### src/rtl/uart_tx_arbiter_if.sv
// Request/grant and UART parallel-load bundle for uart_tx_arbiter.
// The arbiter takes the slave view; clients and the UART_TX side take the master view.
interface uart_tx_arbiter_if #(
   parameter int unsigned NUM_REQ    = 4,
   parameter int unsigned DATA_WIDTH = 8
);
   logic [NUM_REQ-1:0]            req;
   logic [NUM_REQ*DATA_WIDTH-1:0] req_data;
   logic [NUM_REQ-1:0]            req_par_en;
   logic [NUM_REQ-1:0]            req_par_typ;
   logic [NUM_REQ-1:0]            ack;
   logic [NUM_REQ-1:0]            done;
   logic [$clog2(NUM_REQ)-1:0]    grant_id;
   logic [DATA_WIDTH-1:0]         P_DATA;
   logic                          PAR_EN;
   logic                          PAR_TYP;
   logic                          DATA_VALID;
   logic                          Busy;

   modport slave (
      input  req, req_data, req_par_en, req_par_typ, Busy,
      output ack, done, grant_id, P_DATA, PAR_EN, PAR_TYP, DATA_VALID
   );

   modport master (
      output req, req_data, req_par_en, req_par_typ, Busy,
      input  ack, done, grant_id, P_DATA, PAR_EN, PAR_TYP, DATA_VALID
   );
endinterface

### src/rtl/uart_tx_arbiter.sv
// Round-robin arbiter sharing one UART_TX among NUM_REQ byte requesters.
// Optional UART_ARB_TIMEOUT_EN adds port err and releases the owner if Busy never rises.
module uart_tx_arbiter #(
   parameter int unsigned NUM_REQ      = 4,
   parameter int unsigned DATA_WIDTH   = 8,
   parameter int unsigned BUSY_TIMEOUT = 8
) (
   input  logic             clk,
   input  logic             reset,
`ifdef UART_ARB_TIMEOUT_EN
   output logic             err,
`endif
   uart_tx_arbiter_if.slave bus
);
   localparam int unsigned GW = $clog2(NUM_REQ);

   localparam logic [1:0] S_IDLE      = 2'd0;
   localparam logic [1:0] S_LAUNCH    = 2'd1;
   localparam logic [1:0] S_WAIT_BUSY = 2'd2;
   localparam logic [1:0] S_WAIT_DONE = 2'd3;

   if (NUM_REQ < 2 || NUM_REQ > 8 || BUSY_TIMEOUT < 2) begin : g_cfg_check
      $error("uart_tx_arbiter: unsupported NUM_REQ or BUSY_TIMEOUT");
   end

   logic [1:0]            r_state;
   logic [GW-1:0]         r_rr_ptr;
   logic [GW-1:0]         r_grant;
   logic [NUM_REQ-1:0]    r_ack;
   logic [NUM_REQ-1:0]    r_done;
   logic [DATA_WIDTH-1:0] r_pdata;
   logic                  r_par_en;
   logic                  r_par_typ;
   logic                  r_dv;

`ifdef UART_ARB_TIMEOUT_EN
   localparam int unsigned CW = $clog2(BUSY_TIMEOUT);
   logic [CW-1:0]         r_cnt;
   logic                  r_err;
   assign err = r_err;
`endif

   logic                  w_found;
   logic [GW-1:0]         w_winner;
   logic [GW-1:0]         w_cand;
   logic [DATA_WIDTH-1:0] w_data;

   // First requester after the last owner, wrapping; the last owner itself is checked last.
   always_comb begin
      w_found  = 1'b0;
      w_winner = '0;
      w_cand   = '0;
      for (int unsigned k = 1; k <= NUM_REQ; k++) begin
         w_cand = GW'((32'(r_rr_ptr) + k) % NUM_REQ);
         if (!w_found && bus.req[w_cand]) begin
            w_found  = 1'b1;
            w_winner = w_cand;
         end
      end
      w_data = DATA_WIDTH'(bus.req_data >> (32'(w_winner) * DATA_WIDTH));
   end

   always_ff @(posedge clk) begin
      if (!reset) begin
         r_state   <= S_IDLE;
         r_rr_ptr  <= GW'(NUM_REQ - 1);
         r_grant   <= '0;
         r_ack     <= '0;
         r_done    <= '0;
         r_pdata   <= '0;
         r_par_en  <= 1'b0;
         r_par_typ <= 1'b0;
         r_dv      <= 1'b0;
`ifdef UART_ARB_TIMEOUT_EN
         r_cnt     <= '0;
         r_err     <= 1'b0;
`endif
      end else begin
         r_ack  <= '0;
         r_done <= '0;
         r_dv   <= 1'b0;
`ifdef UART_ARB_TIMEOUT_EN
         r_err  <= 1'b0;
`endif
         case (r_state)
            S_IDLE: begin
               if (w_found && !bus.Busy) begin
                  r_pdata   <= w_data;
                  r_par_en  <= bus.req_par_en[w_winner];
                  r_par_typ <= bus.req_par_typ[w_winner];
                  r_grant   <= w_winner;
                  r_ack     <= NUM_REQ'(1) << w_winner;
                  r_dv      <= 1'b1;
                  r_state   <= S_LAUNCH;
               end
            end
            S_LAUNCH: begin
`ifdef UART_ARB_TIMEOUT_EN
               r_cnt   <= '0;
`endif
               r_state <= S_WAIT_BUSY;
            end
            S_WAIT_BUSY: begin
               if (bus.Busy) begin
                  r_state <= S_WAIT_DONE;
               end
`ifdef UART_ARB_TIMEOUT_EN
               // Counter starts one cycle after DATA_VALID, hence the -2 for err at +BUSY_TIMEOUT.
               else if (r_cnt == CW'(BUSY_TIMEOUT - 2)) begin
                  r_err    <= 1'b1;
                  r_done   <= NUM_REQ'(1) << r_grant;
                  r_rr_ptr <= r_grant;
                  r_state  <= S_IDLE;
               end else begin
                  r_cnt <= r_cnt + 1'b1;
               end
`endif
            end
            S_WAIT_DONE: begin
               if (!bus.Busy) begin
                  r_done   <= NUM_REQ'(1) << r_grant;
                  r_rr_ptr <= r_grant;
                  r_state  <= S_IDLE;
               end
            end
            default: r_state <= S_IDLE;
         endcase
      end
   end

   assign bus.ack        = r_ack;
   assign bus.done       = r_done;
   assign bus.grant_id   = r_grant;
   assign bus.P_DATA     = r_pdata;
   assign bus.PAR_EN     = r_par_en;
   assign bus.PAR_TYP    = r_par_typ;
   assign bus.DATA_VALID = r_dv;
endmodule

### src/flat_wrapper.sv
// flat-port wrapper written by rule: the top's interface ports become plain ports
module uart_tx_arbiter_flat 
#(
   parameter int unsigned NUM_REQ      = 4,
   parameter int unsigned DATA_WIDTH   = 8,
   parameter int unsigned BUSY_TIMEOUT = 8
)
  (clk, reset, bus_req, bus_req_data, bus_req_par_en, bus_req_par_typ, bus_Busy, bus_ack, bus_done, bus_grant_id, bus_P_DATA, bus_PAR_EN, bus_PAR_TYP, bus_DATA_VALID);
  uart_tx_arbiter_if #(.NUM_REQ(NUM_REQ), .DATA_WIDTH(DATA_WIDTH)) bus_i ();
  input  logic clk;
  input  logic reset;
  input wire logic [$bits(bus_i.req)-1:0] bus_req;
  input wire logic [$bits(bus_i.req_data)-1:0] bus_req_data;
  input wire logic [$bits(bus_i.req_par_en)-1:0] bus_req_par_en;
  input wire logic [$bits(bus_i.req_par_typ)-1:0] bus_req_par_typ;
  input wire logic [$bits(bus_i.Busy)-1:0] bus_Busy;
  output wire logic [$bits(bus_i.ack)-1:0] bus_ack;
  output wire logic [$bits(bus_i.done)-1:0] bus_done;
  output wire logic [$bits(bus_i.grant_id)-1:0] bus_grant_id;
  output wire logic [$bits(bus_i.P_DATA)-1:0] bus_P_DATA;
  output wire logic [$bits(bus_i.PAR_EN)-1:0] bus_PAR_EN;
  output wire logic [$bits(bus_i.PAR_TYP)-1:0] bus_PAR_TYP;
  output wire logic [$bits(bus_i.DATA_VALID)-1:0] bus_DATA_VALID;
  assign bus_i.req = bus_req;
  assign bus_i.req_data = bus_req_data;
  assign bus_i.req_par_en = bus_req_par_en;
  assign bus_i.req_par_typ = bus_req_par_typ;
  assign bus_i.Busy = bus_Busy;
  assign bus_ack = bus_i.ack;
  assign bus_done = bus_i.done;
  assign bus_grant_id = bus_i.grant_id;
  assign bus_P_DATA = bus_i.P_DATA;
  assign bus_PAR_EN = bus_i.PAR_EN;
  assign bus_PAR_TYP = bus_i.PAR_TYP;
  assign bus_DATA_VALID = bus_i.DATA_VALID;
  uart_tx_arbiter #(.NUM_REQ(NUM_REQ), .DATA_WIDTH(DATA_WIDTH), .BUSY_TIMEOUT(BUSY_TIMEOUT)) u_core (.clk(clk), .reset(reset), .bus(bus_i));
endmodule
### config.mk
export PLATFORM = asap7
export DESIGN_NAME = uart_tx_arbiter_flat
export DESIGN_NICKNAME = d
export VERILOG_FILES = /design/src/rtl/uart_tx_arbiter_if.sv /design/src/rtl/uart_tx_arbiter.sv /design/src/flat_wrapper.sv
export SDC_FILE = /design/constraint.sdc
export NUM_CORES = 1
export LEC_CHECK = 0
export BUFFER_PORTS_ARGS = -buffer_cell BUFx2_ASAP7_75t_R
export CORE_MARGIN = 1
export CORE_UTILIZATION = 52
export CORNER = BC
export DETAILED_ROUTE_END_ITERATION = 6
export PLACE_DENSITY = 0.86
export SYNTH_ARGS = -nofsm -noshare
export SYNTH_HDL_FRONTEND = slang
export SYNTH_SLANG_ARGS = --single-unit
### constraint.sdc
# times in ps, capacitances in fF
create_clock -name clk -period 563 [get_ports clk]
set_clock_uncertainty 5 [all_clocks]
set_input_delay 28.15 -clock clk [delete_from_list [all_inputs] [get_ports clk]]
set_output_delay 28.15 -clock clk [all_outputs]
set_load 1 [all_outputs]
# == Yosys cells after proc, flatten, opt, wreduce, memory -nomap -nowiden ==
# Index checks and enable logic that the tools add are counted.
# W data, S select, Z words.
# op_classes
n_bitwise,3
eq_ne,6
n_addsub,4
mul,0
div_mod_pow,0
magnitude_cmp,5
n_shift,3
n_mux,25
reduce_logical,15
# ops
operator,n
$shr A32 B5 Y8,1
$lt A2 B3 Y1 const B,5
$mux W2,7
$bmux W1 S2,6
$mux W1,11
$pmux W2 S4,1
$shl A1 B2 Y4 const A,2
$reduce_and A2 Y1,3
$reduce_and A3 Y1,2
$add A2 B1 Y2 const B,2
$add A2 B2 Y2 const B,2
$eq A2 B2 Y1 const B,2
$logic_and A1 B1 Y1,4
$logic_not A1 Y1,4
$ne A2 B2 Y1 const B,2
$not A1 Y1,3
$reduce_or A3 Y1,1
$eq A2 B1 Y1 const B,1
$logic_not A2 Y1,1
$ne A2 B1 Y1 const B,1
# totals
output_inout_bits,21
latchBits,0
romBits,0
ram_bits,0
memories,0
inputBits,47
word_cells,70
reg_bits,25

# == Longest topological paths before layout ==
# Gate-level depths: netlist of the first run.
# depth
depth_word,16
mapped_depth,7
mapped_depth_nobuf,6

# == Least setup slack after synthesis of the first run ==
# OpenSTA, ideal clock, no wires.
# synth_timing
path_kind,flip-flop to flip-flop
start,register u_core.r_rr_ptr[1]
end,register u_core.r_par_en (netlist: u_core.bus.PAR_EN)
setup_ps,15.3
t_arrival_ps,174.8
setup_slack_ps,367.9
period_less_slack_ps,195.1
path_buffers,1
t_required_ps,542.7
stages_incl_launch_ff,8
path_cell_list,DFFHQNx1 -> INVx1 -> AND3x1 -> OA21x2 -> BUFx2 -> AND2x2 -> AO21x1 -> AO221x2
# synth_via
elab_chain_len,15
word_cells_on_any_way,30
cone_classes,add/sub (4); mux (18); reduce/logical (8)
# synth_rtl
item,line,text
start: declaration,uart_tx_arbiter.sv:27,logic [GW-1:0] r_rr_ptr;
start signal: assignment,uart_tx_arbiter.sv:66,r_rr_ptr <= GW'(NUM_REQ - 1);
start signal: assignment,uart_tx_arbiter.sv:122,r_rr_ptr <= r_grant;
$add A2 B1 Y2,uart_tx_arbiter.sv:54,w_cand = GW'((32'(r_rr_ptr) + k) % NUM_REQ);
$bmux W1 S2,uart_tx_arbiter.sv:55,if (!w_found && bus.req[w_cand]) begin
$mux W1 (not written as such),uart_tx_arbiter.sv:55,
$mux W1,uart_tx_arbiter.sv:55,
$logic_not A1 Y1,uart_tx_arbiter.sv:55,
$logic_and A1 B1 Y1,uart_tx_arbiter.sv:55,
$mux W1,uart_tx_arbiter.sv:55,
$logic_not A1 Y1,uart_tx_arbiter.sv:55,
$logic_and A1 B1 Y1,uart_tx_arbiter.sv:55,
$mux W1,uart_tx_arbiter.sv:55,
$logic_not A1 Y1,uart_tx_arbiter.sv:55,
$logic_and A1 B1 Y1,uart_tx_arbiter.sv:55,
$mux W2 or $mux W1 (tied branches),uart_tx_arbiter.sv:55,
$bmux W1 S2 or $logic_and A1 B1 Y1 (tied branches),"uart_tx_arbiter.sv:89, uart_tx_arbiter.sv:87",
$mux W1 (not written as such) or $reduce_and A2 Y1 (tied branches),-,
end signal: assignment,uart_tx_arbiter.sv:89,r_par_en <= bus.req_par_en[w_winner];
end: declaration,uart_tx_arbiter.sv:32,logic r_par_en;
# Parallel ways exist; a longest one is shown, timed or not. The select of a mux whose other input is x is not followed.
# A chain may end at the register's enable or synchronous reset.

# == Final worst setup path of the first run ==
# layout_timing
start,register u_core.r_rr_ptr[1]
end,register u_core.r_pdata[6] (netlist: u_core.bus.P_DATA[6])
# layout_via
elab_chain_len,15
word_cells_on_any_way,29
cone_classes,add/sub (4); shift (1); mux (16); reduce/logical (8)
# layout_rtl
item,line,text
branches (longest 15 deep; another with $add A2 B1 Y2),-,
end signal: assignment,uart_tx_arbiter.sv:88,r_pdata <= w_data;
end: declaration,uart_tx_arbiter.sv:31,logic [DATA_WIDTH-1:0] r_pdata;
# Several ways; the timed one is not identified. The select of a mux whose other input is x is not followed.

==> key figures, run 1 <==
Placement
  • Place WS: approximately 350 ps
  • Detailed placement HPWL: approximately 320 um
  • Port Buf Inserts: 67
  • GPL Wtd Cong: 0.499

Routing
  • Wire per inst: between 1 and 1.5 um
  • Drt drc: 0
  • Routed length on M4: approximately 36 um
  • WL M2: around 150 um
  • M3 Wirelength: ~170 um
  • Drt via density: between 5 and 6
  • Post-Route WL: 390 um
  • DRT Pass-1 Iters: 4
  • Post-route ant nets: 0
  • Routed vias: between 1500 and 2000
  • Initial drt markers: 60

Worst setup path
  • CP arrival: between 200 and 300 ps
  • CP Launch Type: flip-flop
  • Worst path required time: 596 ps
  • Kind of critical path: reg2reg
  • Crit end category: flip-flop
  • Crit-path max FO: 23

STA
  • Fmax: around 4600 MHz
  • Final min period: roughly 220 ps
  • Final worst path period share: 0.388
  • Final WS setup: 345 ps
  • Worst slew pin tran: approximately 110 ps
  • WHS: 10.0 ps
  • Slew Limit Headroom: 0.647
  • Total negative setup slack: 0 ps
  • RSZ-0062 raised after global routing: no
  • Setup violators final: 0
  • Pins over their slew limit: 0
  • Final Hold Viols: 0

Final layout
  • Inserted Diodes: 0
  • Reg area: 7.29 sq um
  • Syn-to-layout area delta: 31.4%
  • Net count, final: approximately 280
  • Multi-input gate area: between 10 and 15 sq um
  • Ratio of cells with drive above 1 in the final layout: 0.596
  • Filler instances: between 200 and 250

GRT
  • Largest net degree at the start of global routing: 24
  • Aggregate global routing overflow: 0
  • GRT Overall Usage: 0.0760
  • Vias in the first global route: 1494
  • First-pass GRT wire length: around 650 um

Synthesis
  • Top cell type's share of synthesized area: 0.373
  • FF+latch count, synth: 25
  • Ys async rst share: 0
  • Syn Nets: 210
  • Most numerous cell in the Yosys netlist: AND2x2
  • Main synth FF type: DFFHQNx1
  • Largest area contributor in the netlist: DFFHQNx1
  • Post-synthesis sequential area ratio: 0.373
  • Syn Area/Cell: 0.120 sq um
  • Syn Inst Count: ~160
  • Yosys cell types: 23
  • Mapped cell area: ~20 sq um
  • Yosys warns: 1
  • Top cells by area, synth: DFFHQNx1 (37%), AND2x2 (16%), OA21x2 (7.8%), AO221x2 (6.6%), INVx1 (6.3%)
  • Post-synth top cells: AND2x2 (36), INVx1 (28), DFFHQNx1 (25)

Clock network
  • CTS resizes: 0
  • Setup Buffers After CTS: 0
  • Clk pin slew, worst setup/hold paths: roughly 35 ps
  • Clock latency on the worst-skew pair: between 30 and 40 ps
  • CTS tree: done
  • CTS H-Tree Depth: 1
  • Max clock buf depth: 2
  • TritonCTS Buffers: 3
  • CTS root buf: BUFx2
  • Clock sink count: 25

Min path
  • Hold WC Path Type: in2reg

Die
  • Core Area: between 30 and 40 sq um
  • Initial core utilization: 0.540
  • Die X: slightly above 8 um
  • # IOs: 68
  • Site Rows: 22
  • Die Footprint: approximately 66 sq um
  • Die Y: between 8 and 9 um

Power
  • Worst vdd ir: between 0.0015 and 0.002 V
  • LEAKAGE: about 0.016 uW
  • PD cells: 5700 mW/mm^2

Flow run
  • Max Cap Violations: 0

Outcome
  • Status: finished clean
## cells by family (layout without fill, tap and decap cells)
kind of cell    count (synthesis)  in the layout  share of synthesized area
compound gates                 44             44                      0.258
buf+inv                        33            100                     0.0849
flops                          25             25                      0.373
simple gates                   61             61                      0.285
## layout make-up
type / count / share of cell area
repair buffers: 68 / 0.193
clock buffers: 3 / 0.00851
multi-input cells: 105 / 0.413
clock inverters: 1 / 0.00454
flip-flops and latches: 25 / 0.284
well taps: 44 / 0.0499
inverters: 28 / 0.0476
## layout by cell type (no fill, tap or decap), types with 2 or more instances in the layout
cell and n:
OR3x1 3, OR4x1 2, AO221x1 2, OAI21x1 2
AND2x2 36, NOR2x1 3, DFFHQNx1 25, INVx1 28
AO21x1 13, NAND2x1 6, AO221x2 8, AND3x1 4
BUFx2 71, OA21x2 15, OA211x2 2, AND4x1 3
## flip-flops by register name, summed over array words and instances, names as in the netlist
| signal | count |
|---|---|
| u_core.bus.DATA_VALID | 1 |
| u_core.bus.P_DATA | 8 |
| u_core.r_rr_ptr | 2 |
| u_core.bus.grant_id | 2 |
| u_core.r_state | 2 |
| u_core.bus.PAR_EN | 1 |
| u_core.bus.done | 4 |
| u_core.bus.PAR_TYP | 1 |
| u_core.bus.ack | 4 |
## critical path, cell delays in order, from the launching register on
cell	delay, ps
DFFHQNx1	53
INVx1	20
AND3x1	24
OAI21x1	38
AND2x2	30
OA21x2	16
AO221x2	24
## path summary, 6_finish.rpt
path	startpoint	to	slack, ps	depth (start not counted)
worst max-delay path	u_core.r_rr_ptr[1]$_SDFFE_PN1P_	u_core.bus.P_DATA[6]$_SDFFE_PN0P_	345	6
worst min-delay path	bus_req_data[0]	u_core.bus.P_DATA[0]$_SDFFE_PN0P_	10	3
worst max register to register	u_core.r_rr_ptr[1]$_SDFFE_PN1P_	u_core.bus.P_DATA[6]$_SDFFE_PN0P_	345	6
worst min register to register	u_core.bus.grant_id[0]$_SDFFE_PN0P_	u_core.bus.done[0]$_SDFF_PP0_	43	1
## routing by layer
| layer | vias to the layer above | share of wire | track usage |
|---|---|---|---|
| M7 | - | 0 | 0 |
| M6 | 0 | 0 | 0 |
| M5 | 0 | 0.10 | 0.0465 |
| M4 | 47 | 0.092 | 0.0312 |
| M3 | 103 | 0.43 | 0.137 |
| M2 | 745 | 0.38 | 0.161 |
| M1 | 678 | - | - |
## through the flow
step / utilization / total power [uW] / instance area [sq um] / instances
after global placement: 0.698 / 117 / 25.3 / 269
after detailed placement: 0.698 / 117 / 25.3 / 269
after CTS: 0.707 / 147 / 25.6 / 273
final: 0.709 / 146 / 25.7 / 274
after floorplan: - / 104 / 19.6 / 163
after global routing: 0.709 / 151 / 25.7 / 274
## repair_timing
| action | 4_1_cts | 5_1_grt |
|---|---|---|
| hold buffers | 0 | 1 |
| hold endpoints to repair | 0 | 1 |
| setup endpoints to repair | 0 | 0 |
## report_power, final
group	leakage [uW]	internal, uW	switching, uW
Combinational	0.0123	22.3	15.8
Sequential	0.00401	73.4	2.73
Clock	0.000228	9.25	22.9
Total	0.0165	105	41.5
Power figures use the tool's default switching activity.
==> run 2: changes to the inputs <==
--- a/config.mk
+++ b/config.mk
@@ -5,12 +5,13 @@
 export SDC_FILE = /design/constraint.sdc
 export NUM_CORES = 1
 export LEC_CHECK = 0
+export ABC_AREA = 1
 export BUFFER_PORTS_ARGS = -buffer_cell BUFx2_ASAP7_75t_R
 export CORE_MARGIN = 1
 export CORE_UTILIZATION = 52
 export CORNER = BC
 export DETAILED_ROUTE_END_ITERATION = 6
-export PLACE_DENSITY = 0.86
+export PLACE_DENSITY = 0.8
 export SYNTH_ARGS = -nofsm -noshare
 export SYNTH_HDL_FRONTEND = slang
 export SYNTH_SLANG_ARGS = --single-unit
==> constraint.sdc (replaced) <==
# times in ps, capacitances in fF
create_clock -name clk -period 205 [get_ports clk]
set_clock_uncertainty 5 [all_clocks]
set_input_delay 10.25 -clock clk [delete_from_list [all_inputs] [get_ports clk]]
set_output_delay 10.25 -clock clk [all_outputs]
set_load 1 [all_outputs]
==> run 2 against run 1 <==
Net effect: the run now ends with hold timing, setup timing unresolved; sequential power increased to 2.8 times the previous value; combinational power increased to 7.6 times the previous value; synthesized area increased by 60%; sequential cell count unchanged; wire length increased by 110%; hold slack got worse by 10 ps; critical path depth increased by 8; final cell count increased by 67%; critical endpoint unchanged; total power increased to 4.5 times the previous value; first-iteration DRC count decreased by 50%; sequential share of layout area decreased by 12 points; core utilization increased by 6.4 points.
==> key figures, run 2 <==
Outcome
  • Status: complete, but fails checks
  • Failing checks: hold timing, setup timing

Worst setup path
  • Worst path cell trace: BUFx6f -> INVx6 -> BUFx6f -> NAND2x2 -> NAND2x2 -> NAND2x1 -> NAND2x1 -> OAI21x1 -> NAND2x1 -> BUFx6f -> NAND3x2 -> AOI21x1 -> NOR2x1 -> AOI21x1
  • CP Launch Type: flip-flop
  • Crit end category: flip-flop
  • WP buf/inv: 4
  • CP top delay family: simple AND/OR/NAND/NOR gates
  • Kind of critical path: reg2reg
  • Slowest CP cell: DFFHQNx1
  • Worst path required time: roughly 230 ps
  • Max incr delay on CP: roughly 46 ps
  • Reg-to-reg startpoint: u_core.r_rr_ptr[0]$_SDFFE_PN1P_
  • CP Launch Point: u_core.r_rr_ptr[0]$_SDFFE_PN1P_
  • CP arrival: about 260 ps
  • Crit-path max FO: 8

STA
  • WHS: -0.178 ps
  • Final Hold Viols: 1
  • Fmax: roughly 4200 MHz
  • Final min period: between 200 and 250 ps
  • Setup violators final: 17
  • Pins over their slew limit: 0
  • Final worst path period share: 1.17
  • Final WS setup: -34.9 ps
  • RSZ-0062 raised after global routing: yes
  • Worst slew pin tran: around 79 ps
  • Slew Limit Headroom: 0.753

Die
  • # IOs: 68
  • Die Y: a little under 10 um
  • Die X: approximately 9.8 um
  • Initial core utilization: 0.538
  • Die Footprint: approximately 95 sq um
  • Site Rows: 28
  • Core Area: 58.4 sq um

Power
  • PD cells: about 15000 mW/mm^2
  • LEAKAGE: roughly 0.03 uW
  • Worst vdd ir: 0.00385 V
  • Total power: 655 uW

Routing
  • DRT Pass-1 Iters: 4
  • Drt via density: ~6.3
  • Wire per inst: around 1.8 um
  • M3 Wirelength: about 420 um
  • WL M2: 282 um
  • Drt drc: 0
  • Routed length on M4: between 70 and 80 um
  • Initial drt markers: 30
  • Routed vias: 2877
  • Post-route ant nets: 0
  • Post-Route WL: between 800 and 900 um

Final layout
  • Net count, final: 450
  • Syn-to-layout area delta: 43.8%
  • Design area: around 45 sq um
  • Inserted Diodes: 0
  • Commonest non-fill, non-tap cell in the layout: BUFx2
  • Final core occ: 0.773
  • Ratio of cells with drive above 1 in the final layout: 0.485
  • Max reg flops: 8
  • Filler instances: 279
  • Most frequent cells in the layout: BUFx2 (112), AOI21x1 (39), BUFx3 (36)

GRT
  • GRT Overall Usage: 0.106
  • First-pass GRT wire length: ~1300 um
  • Vias in the first global route: between 2000 and 3000
  • Aggregate global routing overflow: 0
  • Largest net degree at the start of global routing: 17

Placement
  • Port Buf Inserts: 67
  • GPL Wtd Cong: between 0.5 and 0.6
  • Place WS: -30.4 ps
  • Detailed placement HPWL: around 570 um
  • Dpl cell area: approximately 40 sq um

Synthesis
  • Post-synth top cells: AOI21x1 (39), INVx1 (32), OAI21x1 (26)
  • Ys async rst share: 0
  • Yosys warns: 1
  • Most numerous cell in the Yosys netlist: AOI21x1
  • Syn Nets: roughly 300
  • Main synth FF type: DFFHQNx1
  • Yosys cell types: 28
  • Largest area contributor in the netlist: DFFHQNx1
  • Mapped cell area: ~31 sq um
  • Top cells by area, synth: DFFHQNx1 (23%), AOI21x1 (14%), NAND3x1 (11%), OAI21x1 (9.7%), NOR2x1 (6.7%)
  • Syn Area/Cell: between 0.1 and 0.15 sq um
  • Syn Inst Count: about 260
  • FF+latch count, synth: 25
  • Post-synthesis sequential area ratio: 0.232
  • Top cell type's share of synthesized area: 0.232

Clock network
  • Clk pin slew, worst setup/hold paths: ~35 ps
  • CTS root buf: BUFx2
  • CTS H-Tree Depth: 1
  • TritonCTS Buffers: 3
  • CTS tree: done
  • Clock sink count: 25
  • Max clock buf depth: 2
  • Clock latency on the worst-skew pair: around 38 ps

Min path
  • Min-delay src: bus_req_data[0]
  • Hold WC Path Type: in2reg

Flow run
  • Max Cap Violations: 0
## run 2: changes by cell type after synthesis, moves of 12 or more
cell     delta
NAND2x1    +14
NAND3x1    +22
OA21x2     -12
NOR2x1     +21
AND2x2     -32
OAI21x1    +24
AOI21x1    +39
## run 2: metal layers
layer,global-route usage,up-vias,share of wire
M7,0,-,0
M6,0,0,0
M5,0.0472,0,0.068
M4,0.0247,51,0.090
M3,0.224,229,0.50
M2,0.221,1475,0.34
M1,-,1122,-
## run 2: worst min-delay path, delay by kind of cell
family | cells | cell delay (ps)
AND/OR/NAND/NOR | 2 | 19
buffers and inverters | 1 | 12
AO/OA/AOI/OAI | 2 | 15
## run 2: per-stage QoR
| step | setup TNS (ps) | hold WS [ps] | std cells |
|---|---|---|---|
| final | -486 | -0.178 | 458 |
| after detailed placement | -451 | 24.8 | 405 |
| after CTS | -407 | 0.708 | 458 |
| after global placement | -394 | 23.7 | 405 |
| after global routing | -589 | 0.578 | 458 |
| after floorplan | -241 | 8.21 | 255 |
## run 2: final cells by class
type | instances | area [sq um] | share of cell area
Inverter | 35 | 1.66 | 0.0368
Sequential cell | 25 | 7.29 | 0.161
Timing Repair Buffer | 161 | 13.4 | 0.297
Tap cell | 56 | 1.63 | 0.0362
Multi-Input combinational cell | 177 | 20.5 | 0.454
Clock buffer | 4 | 0.656 | 0.0145
## run 2: kinds of logic (layout without fill, tap and decap cells)
logic type	count (synthesis)	count (layout)	synth area share
buf+inv	53	200	0.127
simple gates	92	92	0.334
flops	25	25	0.232
xor+xnor	2	2	0.0107
compound gates	83	83	0.296
## run 2: path summary, 6_finish.rpt
path	end	slack [ps]	depth (start not counted)
setup reg to reg	u_core.bus.P_DATA[6]$_SDFFE_PN0P_	-35	14
hold reg to reg	u_core.bus.done[1]$_SDFF_PP0_	37	1
hold / removal	u_core.bus.P_DATA[0]$_SDFFE_PN0P_	-0.2	5
setup / recovery	u_core.bus.P_DATA[6]$_SDFFE_PN0P_	-35	14
## run 2: power breakdown
part           internal (uW)  switching (uW)  total (uW)
Clock                   85.5            64.1         150
Sequential               205            9.50         214
Combinational            133             158         291
## run 2: what timing repair did
item                                    4_1_cts  5_1_grt
pin swaps                                    18       14
endpoints found under the hold margin        16        0
gates cloned                                  2        0
resized for setup                            13        6
setup buffers                                 5        0
hold buffers                                 42        0
endpoints found under the setup margin       17       17
==> run 3: changes to the inputs <==
--- a/config.mk
+++ b/config.mk
@@ -7,11 +7,14 @@
 export LEC_CHECK = 0
 export ABC_AREA = 1
 export BUFFER_PORTS_ARGS = -buffer_cell BUFx2_ASAP7_75t_R
+export CELL_PAD_IN_SITES_DETAIL_PLACEMENT = 0
+export CELL_PAD_IN_SITES_GLOBAL_PLACEMENT = 1
 export CORE_MARGIN = 1
-export CORE_UTILIZATION = 52
+export CORE_UTILIZATION = 41
 export CORNER = BC
 export DETAILED_ROUTE_END_ITERATION = 6
-export PLACE_DENSITY = 0.8
+export PLACE_DENSITY_LB_ADDON = 0.1
+export SLEW_MARGIN = 20
 export SYNTH_ARGS = -nofsm -noshare
 export SYNTH_HDL_FRONTEND = slang
 export SYNTH_SLANG_ARGS = --single-unit
==> run 3 against run 2 <==
Net effect: the run still ends with hold timing, setup timing unresolved; critical path type unchanged; largest cell class unchanged; die area up 21%; critical path depth down 2; maximum frequency up 0.75%; first-iteration DRC count up 60%.
==> key figures, run 3 (synthesis results as in run 2) <==
Outcome
  • Status: complete, but fails checks
  • Failing checks: hold timing, setup timing

Clock network
  • CTS H-Tree Depth: 1
  • TritonCTS Buffers: 3
  • CTS root buf: BUFx2
  • Clock sink count: 25
  • Clk pin slew, worst setup/hold paths: 31 ps
  • CTS tree: done
  • Max clock buf depth: 2
  • Clock latency on the worst-skew pair: roughly 37 ps

Worst setup path
  • Worst path required time: 228 ps
  • Slowest CP cell: DFFHQNx1
  • Kind of critical path: reg2reg
  • Worst path cell trace: BUFx6f -> BUFx4f -> AND2x2 -> NOR2x1 -> NAND2x1 -> NOR2x2 -> NAND3x2 -> BUFx12f -> NAND3x1 -> AOI21x1 -> NOR2x1 -> AOI21x1
  • CP arrival: between 200 and 300 ps
  • Reg2reg setup slack: -33 ps
  • R2R Path End: u_core.bus.P_DATA[5]$_SDFFE_PN0P_
  • Crit end category: flip-flop
  • Crit-path max FO: 16
  • Reg-to-reg startpoint: u_core.r_rr_ptr[0]$_SDFFE_PN1P_
  • Max incr delay on CP: 43 ps
  • CP Launch Type: flip-flop
  • Reg2Reg Depth: 12

Die
  • Core Area: about 75 sq um
  • Initial core utilization: 0.418
  • Die Footprint: approximately 120 sq um
  • # IOs: 68
  • Die X: ~11 um
  • Site Rows: 32
  • Die Y: 10.8 um

Routing
  • DRT Pass-1 Iters: 2
  • Drt drc: 0
  • Post-Route WL: ~710 um
  • Initial drt markers: 48
  • Post-route ant nets: 0
  • Routed vias: between 2000 and 3000
  • Wire per inst: about 1.6 um
  • Drt via density: between 5 and 6

STA
  • Pins over their slew limit: 0
  • WHS: -0.597 ps
  • Final min period: roughly 240 ps
  • Final Hold Viols: 2
  • Setup violators final: 17
  • RSZ-0062 raised after global routing: yes
  • Worst slew pin tran: a little under 80 ps
  • Final worst path period share: 1.16
  • Fmax: approximately 4200 MHz
  • Final WS setup: -33.1 ps
  • Total negative setup slack: -462 ps
  • Slew Limit Headroom: 0.758

Power
  • PD cells: approximately 13000 mW/mm^2
  • Share of power burned in the clock network: 0.137
  • Total power: 593 uW
  • Worst vdd ir: around 0.0033 V
  • LEAKAGE: between 0.03 and 0.04 uW
  • Switching pwr: 221 uW
  • Power Internal: approximately 370 uW
  • Switching Share: 0.373
  • Gate power share: 0.502
  • Reg power frac: 0.360

Placement
  • Detailed placement HPWL: ~540 um
  • GPL Wtd Cong: roughly 0.53
  • Port Buf Inserts: between 60 and 70
  • Dpl cell area: 39.6 sq um

Final layout
  • Multi-input gate area: roughly 21 sq um
  • Design area: around 46 sq um
  • Net count, final: approximately 440
  • Reg area: between 7 and 8 sq um
  • Filler instances: 434
  • Commonest non-fill, non-tap cell in the layout: BUFx2
  • Ratio of cells with drive above 1 in the final layout: 0.489
  • Max reg flops: 8
  • Inserted Diodes: 0
  • Syn-to-layout area delta: 45.9%
  • Most frequent cells in the layout: BUFx2 (104), AOI21x1 (39), INVx1 (31)

GRT
  • Aggregate global routing overflow: 0
  • Vias in the first global route: about 2700
  • First-pass GRT wire length: approximately 1200 um
  • GRT Overall Usage: 0.0806
  • Largest net degree at the start of global routing: 17

Min path
  • Hold WC Path Type: in2reg
  • Min-Delay Path Depth: 5
  • WHS Endpoint: u_core.bus.P_DATA[3]$_SDFFE_PN0P_
  • Min-delay src: bus_req_data[3]

Flow run
  • Max Cap Violations: 0
==> run 3: cell count changes in the layout (fill, tap and decap cells not counted), moves of 2 or more <==
| cell | previous run | this run |
|---|---|---|
| BUFx12f | 0 | 3 |
| BUFx2 | 112 | 104 |
| BUFx3 | 36 | 28 |
| BUFx4f | 0 | 2 |
| BUFx6f | 16 | 18 |
| INVx4 | 0 | 2 |
| NAND2x1 | 19 | 15 |
| NAND2x2 | 6 | 10 |
==> run 3: repair_timing <==
| action | 4_1_cts | 5_1_grt |
|---|---|---|
| endpoints found under the hold margin | 14 | 0 |
| pin swaps | 35 | 12 |
| hold buffers | 33 | 0 |
| resized for setup | 38 | 6 |
| endpoints found under the setup margin | 17 | 17 |
| setup buffers | 8 | 2 |
| gates cloned | 7 | 0 |
==> run 3: worst max path at each step <==
| stage | startpoint | end | slack [ps] | cells past startpoint |
|---|---|---|---|---|
| 2_1_floorplan | u_core.r_rr_ptr[0]$_SDFFE_PN1P_ | u_core.bus.P_DATA[2]$_SDFFE_PN0P_ | -19 | 12 |
| 3_3_place_gp | u_core.r_rr_ptr[0]$_SDFFE_PN1P_ | u_core.bus.PAR_TYP$_SDFFE_PN0P_ | -32 | 10 |
| 3_5_place_dp | u_core.r_rr_ptr[0]$_SDFFE_PN1P_ | u_core.bus.PAR_TYP$_SDFFE_PN0P_ | -34 | 12 |
| 4_1_cts | u_core.r_rr_ptr[0]$_SDFFE_PN1P_ | u_core.bus.PAR_TYP$_SDFFE_PN0P_ | -30 | 12 |
| 5_1_grt | u_core.r_rr_ptr[0]$_SDFFE_PN1P_ | u_core.bus.P_DATA[4]$_SDFFE_PN0P_ | -41 | 12 |
| 6_report | u_core.r_rr_ptr[0]$_SDFFE_PN1P_ | u_core.bus.P_DATA[5]$_SDFFE_PN0P_ | -33 | 12 |
==> run 3: area by class of cell <==
cell class / count / area share
Multi-Input combinational cell: 178 / 0.461
Timing Repair Buffer: 152 / 0.294
Sequential cell: 25 / 0.159
Tap cell: 64 / 0.0408
Inverter: 35 / 0.0366
Clock buffer: 4 / 0.00637
Timing Repair inverter: 1 / 0.00191
==> run 3: metrics by stage <==
step,utilization,hold WS (ps),setup WS [ps],cells
2_1_floorplan,-,8.21,-18.8,255
3_3_place_gp,0.527,24.2,-32.4,405
3_5_place_dp,0.527,24.4,-34.4,405
4_1_cts,0.602,0.0304,-30.4,457
5_1_grt,0.610,0.216,-40.8,459
6_report,0.610,-0.597,-33.1,459
==> run 3: worst max-delay path, delay by kind of cell, from the launching register on <==
| kind | cells | cell delay (ps) |
|---|---|---|
| AOI/OAI and AO/OA | 2 | 19 |
| buffers and inverters | 3 | 53 |
| DFF | 1 | 43 |
| and+or+nand+nor | 7 | 101 |
==> run 3: metal layers <==
metal	share of wire	global-route usage	wire length, um
M2	0.41	0.189	294
M3	0.46	0.159	330
M4	0.074	0.0183	53
M5	0.049	0.0246	35
M6	0	0	0
M7	0	0	0
==> run 3: power groups by stage <==
stage	logic, uW	clock network (uW)	registers [uW]
final	298	81.4	214
after CTS	294	81.2	214
after floorplan	187	0	219
after global routing	311	87.0	215
after detailed placement	249	0	221
after global placement	249	0	221
